$ cat src/rtl/load_store_unit.sv
// Load/store unit: one memory transaction at a time between the core and a
// req/ack memory port. Handles lane placement for stores, lane extraction and
// sign/zero extension for loads, alignment checks and an ack timeout.
module load_store_unit #(
    parameter int TIMEOUT_CYCLES = 16
) (
    input  logic        clk,
    input  logic        rst,
    input  logic        LSU_Start,
    input  logic        LSU_Write,
    input  logic [2:0]  Funct3,
    input  logic [31:0] ALU_Output,
    input  logic [31:0] READ_Data_2,
    output logic        MEM_Req,
    output logic [31:0] MEM_Addr,
    output logic        MEM_WE,
    output logic [3:0]  MEM_BE,
    output logic [31:0] MEM_WData,
    input  logic        MEM_Ack,
    input  logic [31:0] MEM_RData,
    output logic        LSU_Busy,
    output logic        LSU_Done,
    output logic [31:0] LOAD_Data,
    output logic        LSU_Error
);

    typedef enum logic [1:0] {IDLE, ACCESS, DONE} state_t;

    state_t      state_q;
    logic [7:0]  cnt_q;
    logic        write_q;
    logic [2:0]  f3_q;
    logic [1:0]  off_q;
    logic        req_q, we_q, done_q, err_q;
    logic [3:0]  be_q;
    logic [31:0] addr_q, wdata_q, load_q;

    logic        legal_d;
    logic [3:0]  be_d;
    logic [31:0] wdata_d;
    logic [31:0] lane_d;
    logic [31:0] load_d;

    // Decode the incoming request: legality, byte enables, lane-replicated store data
    always_comb begin
        legal_d = 1'b1;
        be_d    = 4'b1111;
        wdata_d = READ_Data_2;
        case (Funct3)
            3'b000, 3'b100: begin
                be_d    = 4'b0001 << ALU_Output[1:0];
                wdata_d = {4{READ_Data_2[7:0]}};
                legal_d = !(LSU_Write && Funct3[2]);
            end
            3'b001, 3'b101: begin
                be_d    = 4'b0011 << ALU_Output[1:0];
                wdata_d = {2{READ_Data_2[15:0]}};
                legal_d = !ALU_Output[0] && !(LSU_Write && Funct3[2]);
            end
            3'b010: begin
                be_d    = 4'b1111;
                legal_d = (ALU_Output[1:0] == 2'b00);
            end
            default: legal_d = 1'b0;
        endcase
    end

    // Pull the addressed lane down to bit 0 and extend it per access type
    always_comb begin
        lane_d = MEM_RData >> {off_q, 3'b000};
        case (f3_q)
            3'b000:  load_d = {{24{lane_d[7]}}, lane_d[7:0]};
            3'b100:  load_d = {24'h0, lane_d[7:0]};
            3'b001:  load_d = {{16{lane_d[15]}}, lane_d[15:0]};
            3'b101:  load_d = {16'h0, lane_d[15:0]};
            default: load_d = lane_d;
        endcase
    end

    // Transaction FSM with all memory-side and core-side outputs registered
    always_ff @(posedge clk or posedge rst) begin
        if (rst) begin
            state_q <= IDLE;
            cnt_q   <= 8'd0;
            write_q <= 1'b0;
            f3_q    <= 3'b000;
            off_q   <= 2'b00;
            req_q   <= 1'b0;
            we_q    <= 1'b0;
            done_q  <= 1'b0;
            err_q   <= 1'b0;
            be_q    <= 4'b0000;
            addr_q  <= 32'h0;
            wdata_q <= 32'h0;
            load_q  <= 32'h0;
        end else begin
            case (state_q)
                IDLE: begin
                    if (LSU_Start) begin
                        write_q <= LSU_Write;
                        f3_q    <= Funct3;
                        off_q   <= ALU_Output[1:0];
                        if (legal_d) begin
                            state_q <= ACCESS;
                            cnt_q   <= 8'd0;
                            req_q   <= 1'b1;
                            we_q    <= LSU_Write;
                            be_q    <= be_d;
                            addr_q  <= {ALU_Output[31:2], 2'b00};
                            wdata_q <= wdata_d;
                        end else begin
                            // Rejected requests never reach the memory port
                            state_q <= DONE;
                            done_q  <= 1'b1;
                            err_q   <= 1'b1;
                        end
                    end
                end
                ACCESS: begin
                    if (MEM_Ack) begin
                        state_q <= DONE;
                        req_q   <= 1'b0;
                        we_q    <= 1'b0;
                        done_q  <= 1'b1;
                        err_q   <= 1'b0;
                        if (!write_q) load_q <= load_d;
                    end else if (cnt_q == 8'(TIMEOUT_CYCLES - 1)) begin
                        // Last allowed wait cycle passed without an ack
                        state_q <= DONE;
                        req_q   <= 1'b0;
                        we_q    <= 1'b0;
                        done_q  <= 1'b1;
                        err_q   <= 1'b1;
                    end else begin
                        cnt_q <= cnt_q + 8'd1;
                    end
                end
                default: begin
                    state_q <= IDLE;
                    done_q  <= 1'b0;
                    err_q   <= 1'b0;
                end
            endcase
        end
    end

    assign MEM_Req   = req_q;
    assign MEM_Addr  = addr_q;
    assign MEM_WE    = we_q;
    assign MEM_BE    = be_q;
    assign MEM_WData = wdata_q;
    assign LSU_Busy  = (state_q != IDLE);
    assign LSU_Done  = done_q;
    assign LSU_Error = err_q;
    assign LOAD_Data = load_q;

endmodule

$ cat config.mk
export PLATFORM = ihp-sg13g2
export DESIGN_NAME = load_store_unit
export DESIGN_NICKNAME = d
export VERILOG_FILES = /design/src/rtl/load_store_unit.sv
export SDC_FILE = /design/constraint.sdc
export NUM_CORES = 1
export LEC_CHECK = 0
export BUFFER_PORTS_ARGS = -buffer_cell sg13g2_buf_2
export CAP_MARGIN = 20
export CORE_AREA = 22 22 133 217
export DETAILED_ROUTE_END_ITERATION = 8
export DIE_AREA = 0 0 155 239
export GPL_TIMING_DRIVEN = 1
export PLACE_DENSITY = 0.79
export SETUP_SLACK_MARGIN = 0.02
export SYNTH_ARGS = -nofsm -noshare
export SYNTH_HDL_FRONTEND = slang
export SYNTH_SLANG_ARGS = --single-unit
$ cat constraint.sdc
create_clock -name clk -period 4.5 [get_ports clk]
set_input_delay 0 -clock clk [delete_from_list [all_inputs] [get_ports clk]]
set_output_delay 0 -clock clk [all_outputs]
set_load 0.05 [all_outputs]
# Word-level counts from Yosys, hierarchy flattened
# Index checks and enable logic that the tools add are counted.
totals:
  regBits: 118
  inputBits: 104
  output_inout_bits: 105
  wordCells: 81
classes:
  n_eq_ne: 15
  reduce_logical: 19
  n_addsub: 1
  n_shift: 3
  n_mux: 29
  n_bitwise: 1
op_table:
  columns: ["op", "n"]
  rows:
  - ["case mux 32 bit (4 select lines)", 1]
  - ["case mux 32 bit (2 select lines)", 1]
  - ["2-to-1 mux 8 bit", 4]
  - [">> shifter 32 x 5 -> 32 bit", 1]
  - ["case mux 8 bit (2 select lines)", 1]
  - ["== test 3 bit (second input constant)", 4]
  - ["2-to-1 mux 1 bit", 11]
  - ["!= test 2 bit (second input constant)", 5]
  - ["AND reduction 3 bit", 3]
  - ["adder 8 x 1 -> 8 bit (second input constant)", 1]
  - ["== test 8 x 4 -> 1 bit (second input constant)", 1]
  - ["2-to-1 mux 2 bit", 4]
  - ["case mux 1 bit (2 select lines)", 4]
  - ["case mux 4 bit (2 select lines)", 1]
  - ["== test 3 x 1 -> 1 bit (second input constant)", 2]
  - ["zero test 3 bit", 2]
  - ["AND reduction 5 bit", 1]
  - ["zero test 2 bit", 2]
  - ["case mux 2 bit (2 select lines)", 1]
  - ["AND reduction 2 bit", 2]
  - ["AND reduction 4 bit", 1]
  - ["nonzero test 2 bit", 2]
  - ["OR reduction 2 bit", 2]
  - ["<< shifter 1 x 2 -> 4 bit (first input constant)", 1]
  - ["other kinds (8)", 10]

# Longest topological paths before layout
# Gate-level depths: netlist of the first run.
depth:
  depth_word: 7
  mapped_depth: 9
  ltp_nobuf: 5

# Least setup slack after synthesis of the first run
# OpenSTA, ideal clock, no wires.
synth_path:
  path_type: "register -> register"
  from: "register off_q[0]"
  to: "register load_q[16], in the netlist LOAD_Data[16]"
  required_time_ns: 4.372
  path_buffers: 2
  path_stages_with_launch: 8
  setup_slack_ns: 3.455
  setup_ns: 0.128
  arrival_time_ns: 0.917
  synth_period_minus_slack_ns: 1.045
  cell_sequence: "dfrbpq_1 -> buf_8 -> mux4_1 -> nor2_1 -> a21oi_1 -> a21oi_2 -> buf_8 -> a22oi_1"
synth_via:
  elab_chain_len: 2
synth_rtl:
  columns: ["item", "line_no", "source"]
  rows:
  - ["start, declared", "33", "logic [1:0] off_q;"]
  - ["start signal, assigned", "102", "off_q <= ALU_Output[1:0];"]
  - [">> shifter 32 x 5 -> 32 bit", "70", "lane_d = MEM_RData >> {off_q, 3'b000};"]
  - ["case mux 32 bit (4 select lines)", "71", "case (f3_q)"]
  - ["end signal, assigned", "126", "if (!write_q) load_q <= load_d;"]
  - ["end, declared", "36", "logic [31:0] addr_q, wdata_q, load_q;"]
# Every way passes these cells.
# A chain may end at the register's enable or synchronous reset.

# Final worst setup path of the first run
layout_path:
  from: "register off_q[1]"
  to: "register load_q[24], in the netlist LOAD_Data[24]"
# The elaborated chain is that of the path after synthesis.

==> results.toml, run 1 <==
[status]
status = "complete, but fails checks"
violations = "fanout limit"

[route]
first_pass_iters = 4
metal2Wirelength_um = 15600
wl_metal3_um = 13200
vias_per_cell = 6.26
top_layer_used = "Metal5"
wl_per_cell_um = 33.0
drt_wl_total_um = 31300
vias = 5944
drcViolationCount = 0
ant_nets = 0
first_iter_violations = 384
wl_metal4_um = 2520

[global_route]
antenna_found_initial = 0
grt_usage_pct = 11.3
grt_overflow_total = 0
grt_max_degree = 17
grt_pass1_vias = 5920
grt_pass1_wl_um = 46100

[synth]
synth_top_cell_area_share_pct = 55.5
synth_most_common_cell = "dfrbpq_1"
synthCells = 564
syn_area_um2 = 10400
avgSynthCellArea_um2 = 18.5
synth_top_flop_cell = "dfrbpq_1"
synth.largest_area_cell = "dfrbpq_1"
ys_top_cells_by_area = "dfrbpq_1, mux2_1, nand2_1"
ys_seq_area_share_pct = 55.5
synthTopCellsByCount = "dfrbpq_1, nand2_1, mux2_1"
ys_warn_count = 1
synth-seq-cells = 118
netlist-cell-type-count = 35

[sta]
tns_ns = 0
max_slew_margin_pct = 86.5
setup_viol = 0
max_clock_freq_mhz = 528
report.final.slew_viol_count = 0
drv_fanout = 1
worst_slew_pin_slew_ns = 0.338
rsz0062_at_grt = "no"
fin_ws_ns = 2.61
finalCriticalPeriod_ns = 1.89
final.setup_skew_ns = 0.0138
hold_viol_final = 0
finalCritPeriodShare_pct = 42.1

[die]
tap_cells = 0
io_pins = 209
coreArea_um2 = 21400
start_util_pct = 48.8
rows = 51
die_area_um2 = 37000
fp.dieH_um = 239
fp.dieW_um = 155

[run]
maxCapViolCount = 0

[place]
dp_worst_setup_slack_ns = 2.78
place_area_um2 = 12200
gp_congestion = 0.611
dp_hpwl_um = 20800
io_buffers = 206

[clocking]
htreeDepth = 5
cts_setup_buffers = 0
clockBufferDepth = 3
numCtsBuffers = 49
clock_sinks = 118
path_clk_slew_ns = 0.02
cts_tree = "done"
cts-root-buf = "buf_8"
clkLatencyLatePin_ns = 0.37

[critical_path]
crit_path_start_kind = "register"
reg2regPathDepth = 9
arrival_ns = 2.14
cp.required_ns = 4.75
critical_path.max_fanout = 8
rrSetupSlack_ns = 2.61
critPathKind = "reg -> reg"
critical_path.endpoint_type = "register"
r2r-end = "LOAD_Data[24]$_DFFE_PP0P_"
r2r-start = "off_q[1]$_DFFE_PP0P_"

[pwr]
p_per_area_nw_per_um2 = 366
ir_drop_mv = 3.64
p_leak_nw = 540

[finish]
final_area_um2 = 15400
insertedDiodeCount = 0
syn_to_final_growth_pct = 48.2
nets = 1046
drive_gt1_share_pct = 27.7

[min_path]
min_path_type = "in -> reg"
hold_end = "LOAD_Data[10]$_DFFE_PP0P_"
hold_path_depth = 5
hp-start = "MEM_RData[10]"
[power by group]
part           switching [mW]  total (mW)  internal, mW
clock network           0.411        1.47          1.06
logic                    1.29        1.91         0.621
registers               0.201        2.28          2.07
total                    1.90        5.66          3.75
[final cells by class]
cell class                      instances  area [µm²]
Fill cell                             829        5930
Sequential cell                       118        5780
Timing Repair Buffer                  368        3970
Multi-Input combinational cell        369        3930
Clock buffer                           49        1500
Inverter                               34         189
Clock inverter                         10        54.4
Tie cell                                2        14.5
[layout by cell type (no fill, tap or decap), drive strengths merged, types with 4 or more instances in the layout]
master,n
or2,5
inv,44
nor2,14
a21oi,62
nor2b,19
o21ai,45
mux2,61
buf,315
dfrbpq,118
nand2b,10
xnor2,4
a22oi,26
and2,20
dlygate4sd3,102
nor3,4
nand3,4
nand4,4
nand2,76
[worst max-delay path, stage by stage, from the launching register on]
cell	delay, ns
dfrbpq_1	0.18
buf_1	0.17
buf_1	0.18
mux2_1	0.19
a22oi_1	0.15
a21oi_1	0.12
a21oi_2	0.11
buf_1	0.19
a22oi_1	0.09
dlygate4sd3_1	0.39
[cell families (layout without fill, tap and decap cells)]
kind of cell / count (synthesis) / after routing / share of synthesized area [%]
XOR/XNOR: 4 / 4 / 0.557
AO/OA/AOI/OAI: 138 / 138 / 12.8
buffers and inverters: 76 / 461 / 6.76
other: 1 / 2 / 0.0696
multiplexers: 62 / 62 / 11.0
flip-flops: 118 / 118 / 55.5
AND/OR/NAND/NOR: 165 / 165 / 13.4
[worst max path at each step]
| stage | startpoint | to | slack (ns) |
|---|---|---|---|
| finish | off_q[1]$_DFFE_PP0P_ | LOAD_Data[24]$_DFFE_PP0P_ | 2.61 |
| global route | off_q[1]$_DFFE_PP0P_ | LOAD_Data[24]$_DFFE_PP0P_ | 2.57 |
| CTS | off_q[1]$_DFFE_PP0P_ | LOAD_Data[24]$_DFFE_PP0P_ | 2.67 |
| detailed placement | Funct3[0] | MEM_Addr[31]$_DFFE_PP0P_ | 2.78 |
| global placement | Funct3[0] | MEM_Addr[27]$_DFFE_PP0P_ | 2.86 |
| floorplan | rst | LOAD_Data[0]$_DFFE_PP0P_ | 2.27 |
[what timing repair did]
| item | CTS | global route |
|---|---|---|
| hold endpoints to repair | 106 | 1 |
| hold buffers | 101 | 1 |
| resized for setup | 0 | 0 |
[sequential cells by signal, indices dropped and copies added, names as in the netlist, 2 cells and up]
register	flops
MEM_BE	4
f3_q	3
LOAD_Data	32
off_q	2
state_q	2
cnt_q	8
MEM_Addr	30
MEM_WData	32
[stage by stage]
| step | total power [mW] | utilization [%] | hold WS, ns | cells |
|---|---|---|---|---|
| final | 5.66 | 72.2 | 0.0116 | 950 |
| after global routing | 5.86 | 72.2 | 0.00880 | 950 |
| after CTS | 5.62 | 72.2 | 0.00141 | 949 |
| after detailed placement | 4.08 | 57.2 | 0.190 | 789 |
| after global placement | 4.04 | 57.2 | 0.189 | 789 |
| after floorplan | 3.50 | - | 0.0860 | 565 |
[metal layers]
| metal | vias to the layer above | GRT usage, % |
|---|---|---|
| Metal1 | 2788 | - |
| Metal2 | 2803 | 28.5 |
| Metal3 | 348 | 16.4 |
| Metal4 | 5 | 1.68 |
| Metal5 | - | 0 |
(Power assumes the default switching activity.)
==> inputs of run 2 (changes only) <==
==> constraint.sdc (replaced) <==
create_clock -name clk -period 1.9 [get_ports clk]
set_input_delay 0 -clock clk [delete_from_list [all_inputs] [get_ports clk]]
set_output_delay 0 -clock clk [all_outputs]
set_load 0.05 [all_outputs]
==> run 2 against run 1 <==
  * Power increased by 140%
  * The flow still finishes with violations (fanout limit)
  * Sequential cell count unchanged
  * Non-clock buffer count increased by 8
  * Combinational power increased by 140%
  * Clock skew decreased by 0.0076 ns
  * Critical path depth decreased by 1
  * Highest routed layer unchanged
  * Clock power increased by 140%
  * Clock-buffer cell count unchanged
  * Core utilization increased by 0.53 points
  * Global-route usage increased by 0.53 points
  * Critical endpoint is now LOAD_Data[8]$_DFFE_PP0P_
  * Maximum frequency increased by 14%
==> results.toml, run 2 (synthesis results as in run 1) <==
[status]
status = "complete, but fails checks"
violations = "fanout limit"

[pwr]
power_mw = 13.5
switching_share_pct = 33.8
ir_drop_mv = 32.7
power_frac_comb_pct = 33.9
p_leak_nw = 536
pwr-share-seq_pct = 40.1
p_clk_share_pct = 26.0
p_int_mw = 8.93
p_per_area_nw_per_um2 = 868
switchingPower_mw = 4.56

[critical_path]
rrSetupSlack_ns = 0.25
slowest_delay_ns = 0.41
critPathKind = "reg -> reg"
crit_path_start_kind = "register"
critical_path.endpoint_type = "register"
r2r-end = "LOAD_Data[8]$_DFFE_PP0P_"
path_buf_inv = 3
r2r-start = "off_q[1]$_DFFE_PP0P_"
arrival_ns = 1.89
cpMaxStageDelayCell = "dlygate4sd3_1"
reg2regPathDepth = 8
critical_path.max_fanout = 8
cp_common_cell = "nand2_1"
path_cells = "buf_2 > buf_1 > nor2b_1 > nand2_1 > o21ai_1 > dlygate4sd3_1 > nand2_1 > a22oi_1"
cp.required_ns = 2.13
crit_family = "buffers and inverters"

[clocking]
post_cts_resized = 0
cts_tree = "done"
clockBufferDepth = 3
numCtsBuffers = 49
clock_sinks = 118
path_clk_slew_ns = 0.02
cts-root-buf = "buf_8"
clkLatencyLatePin_ns = 0.37
htreeDepth = 5

[die]
io_pins = 209
fp.dieH_um = 239
start_util_pct = 48.8
fp.dieW_um = 155
tap_cells = 0
coreArea_um2 = 21400
die_area_um2 = 37000
rows = 51

[sta]
tns_ns = 0
final.setup_skew_ns = 0.00618
finalCritPeriodShare_pct = 87.1
rsz0062_at_grt = "no"
hold_viol_final = 0
report.final.slew_viol_count = 0
max_slew_margin_pct = 82.5
drv_fanout = 1
finalCriticalPeriod_ns = 1.65
max_clock_freq_mhz = 604
worst_slew_pin_slew_ns = 0.439
setup_viol = 0

[global_route]
grt_max_degree = 17
grt_usage_pct = 11.8
grt_pass1_vias = 6019
grt_overflow_total = 0
antenna_found_initial = 0
grt_pass1_wl_um = 47600

[min_path]
min_path_type = "in -> reg"
hp-start = "MEM_RData[2]"
hold_path_depth = 4
hold_end = "LOAD_Data[2]$_DFFE_PP0P_"

[route]
drt_wl_total_um = 32600
vias = 6131
vias_per_cell = 6.40
first_iter_violations = 542
first_pass_iters = 5
ant_nets = 0
drcViolationCount = 0
wl_per_cell_um = 34.0

[finish]
final_common_cell = "buf_2"
layout_common_cells = "buf_2, dfrbpq_1, dlygate4sd3_1"
drive_gt1_share_pct = 28.0
stdcell_count = 958
insertedDiodeCount = 0
nets = 1054
final_area_um2 = 15600
syn_to_final_growth_pct = 49.3

[place]
io_buffers = 206
place_area_um2 = 12200
dp_hpwl_um = 21300
gp_congestion = 0.647
dp_cells = 792

[run]
maxCapViolCount = 0
==> run 2: cell count changes in the layout (fill, tap and decap cells not counted) <==
cell | before | now
dlygate4sd3_1 | 102 | 107
buf_2 | 206 | 210
buf_1 | 60 | 59
inv_1 | 42 | 41
inv_2 | 2 | 3
==> run 2: worst max-delay path by stage <==
stage / from / to / slack, ns / depth (start not counted)
2_1_floorplan: rst / LOAD_Data[0]$_DFFE_PP0P_ / 0.66 / 1
6_report: off_q[1]$_DFFE_PP0P_ / LOAD_Data[8]$_DFFE_PP0P_ / 0.25 / 8
5_1_grt: off_q[1]$_DFFE_PP0P_ / LOAD_Data[8]$_DFFE_PP0P_ / 0.14 / 8
3_3_place_gp: state_q[1]$_DFFE_PP0P_ / MEM_WData[7]$_DFFE_PP0P_ / 0.59 / 6
4_1_cts: off_q[1]$_DFFE_PP0P_ / LOAD_Data[8]$_DFFE_PP0P_ / 0.30 / 8
3_5_place_dp: state_q[1]$_DFFE_PP0P_ / MEM_WData[22]$_DFFE_PP0P_ / 0.54 / 6
==> run 2: through the flow <==
| step | setup WS, ns | util, % | hold WS, ns |
|---|---|---|---|
| floorplan | 0.658 | - | 0.0860 |
| global placement | 0.590 | 57.3 | 0.185 |
| detailed placement | 0.544 | 57.3 | 0.186 |
| CTS | 0.299 | 72.8 | 0.00290 |
| global route | 0.138 | 72.8 | 0.00132 |
| finish | 0.245 | 72.8 | 0.0291 |
==> run 2: cell type report <==
cell class                      instances  area [µm²]
Timing Repair Buffer                  376        4080
Sequential cell                       118        5780
Clock inverter                         10        54.4
Inverter                               34         191
Clock buffer                           49        1500
Tie cell                                2        14.5
Fill cell                             808        5820
Multi-Input combinational cell        369        3930
==> run 2: repair_timing <==
action | in CTS | in global routing
hold buffers | 107 | 0
endpoints found under the hold margin | 106 | 0
setup buffers | 0 | 0
==> run 2: worst reg2reg max path: cells and delay by family (launching register included) <==
kind | cells | stage delay (ns)
and+or+nand+nor | 3 | 0.46
buffers and inverters | 3 | 0.68
AOI/OAI and AO/OA | 2 | 0.15
DFF | 1 | 0.23
==> run 2: power groups by stage <==
stage | clock network [mW] | registers, mW | logic, mW
3_5_place_dp | 0 | 5.37 | 4.27
6_report | 3.51 | 5.41 | 4.58
5_1_grt | 3.63 | 5.49 | 4.81
4_1_cts | 3.51 | 5.37 | 4.48
3_3_place_gp | 0 | 5.36 | 4.20
2_1_floorplan | 0 | 6.95 | 1.33
==> run 2: metal layers <==
| metal | track usage, % | share of wire (%) | wire length, µm | up-vias |
|---|---|---|---|---|
| Metal4 | 2.59 | 11 | 3710 | 8 |
| Metal3 | 16.4 | 41 | 13400 | 441 |
| Metal5 | 0 | 0.046 | 15 | - |
| Metal1 | - | - | - | 2795 |
| Metal2 | 30.0 | 48 | 15500 | 2887 |
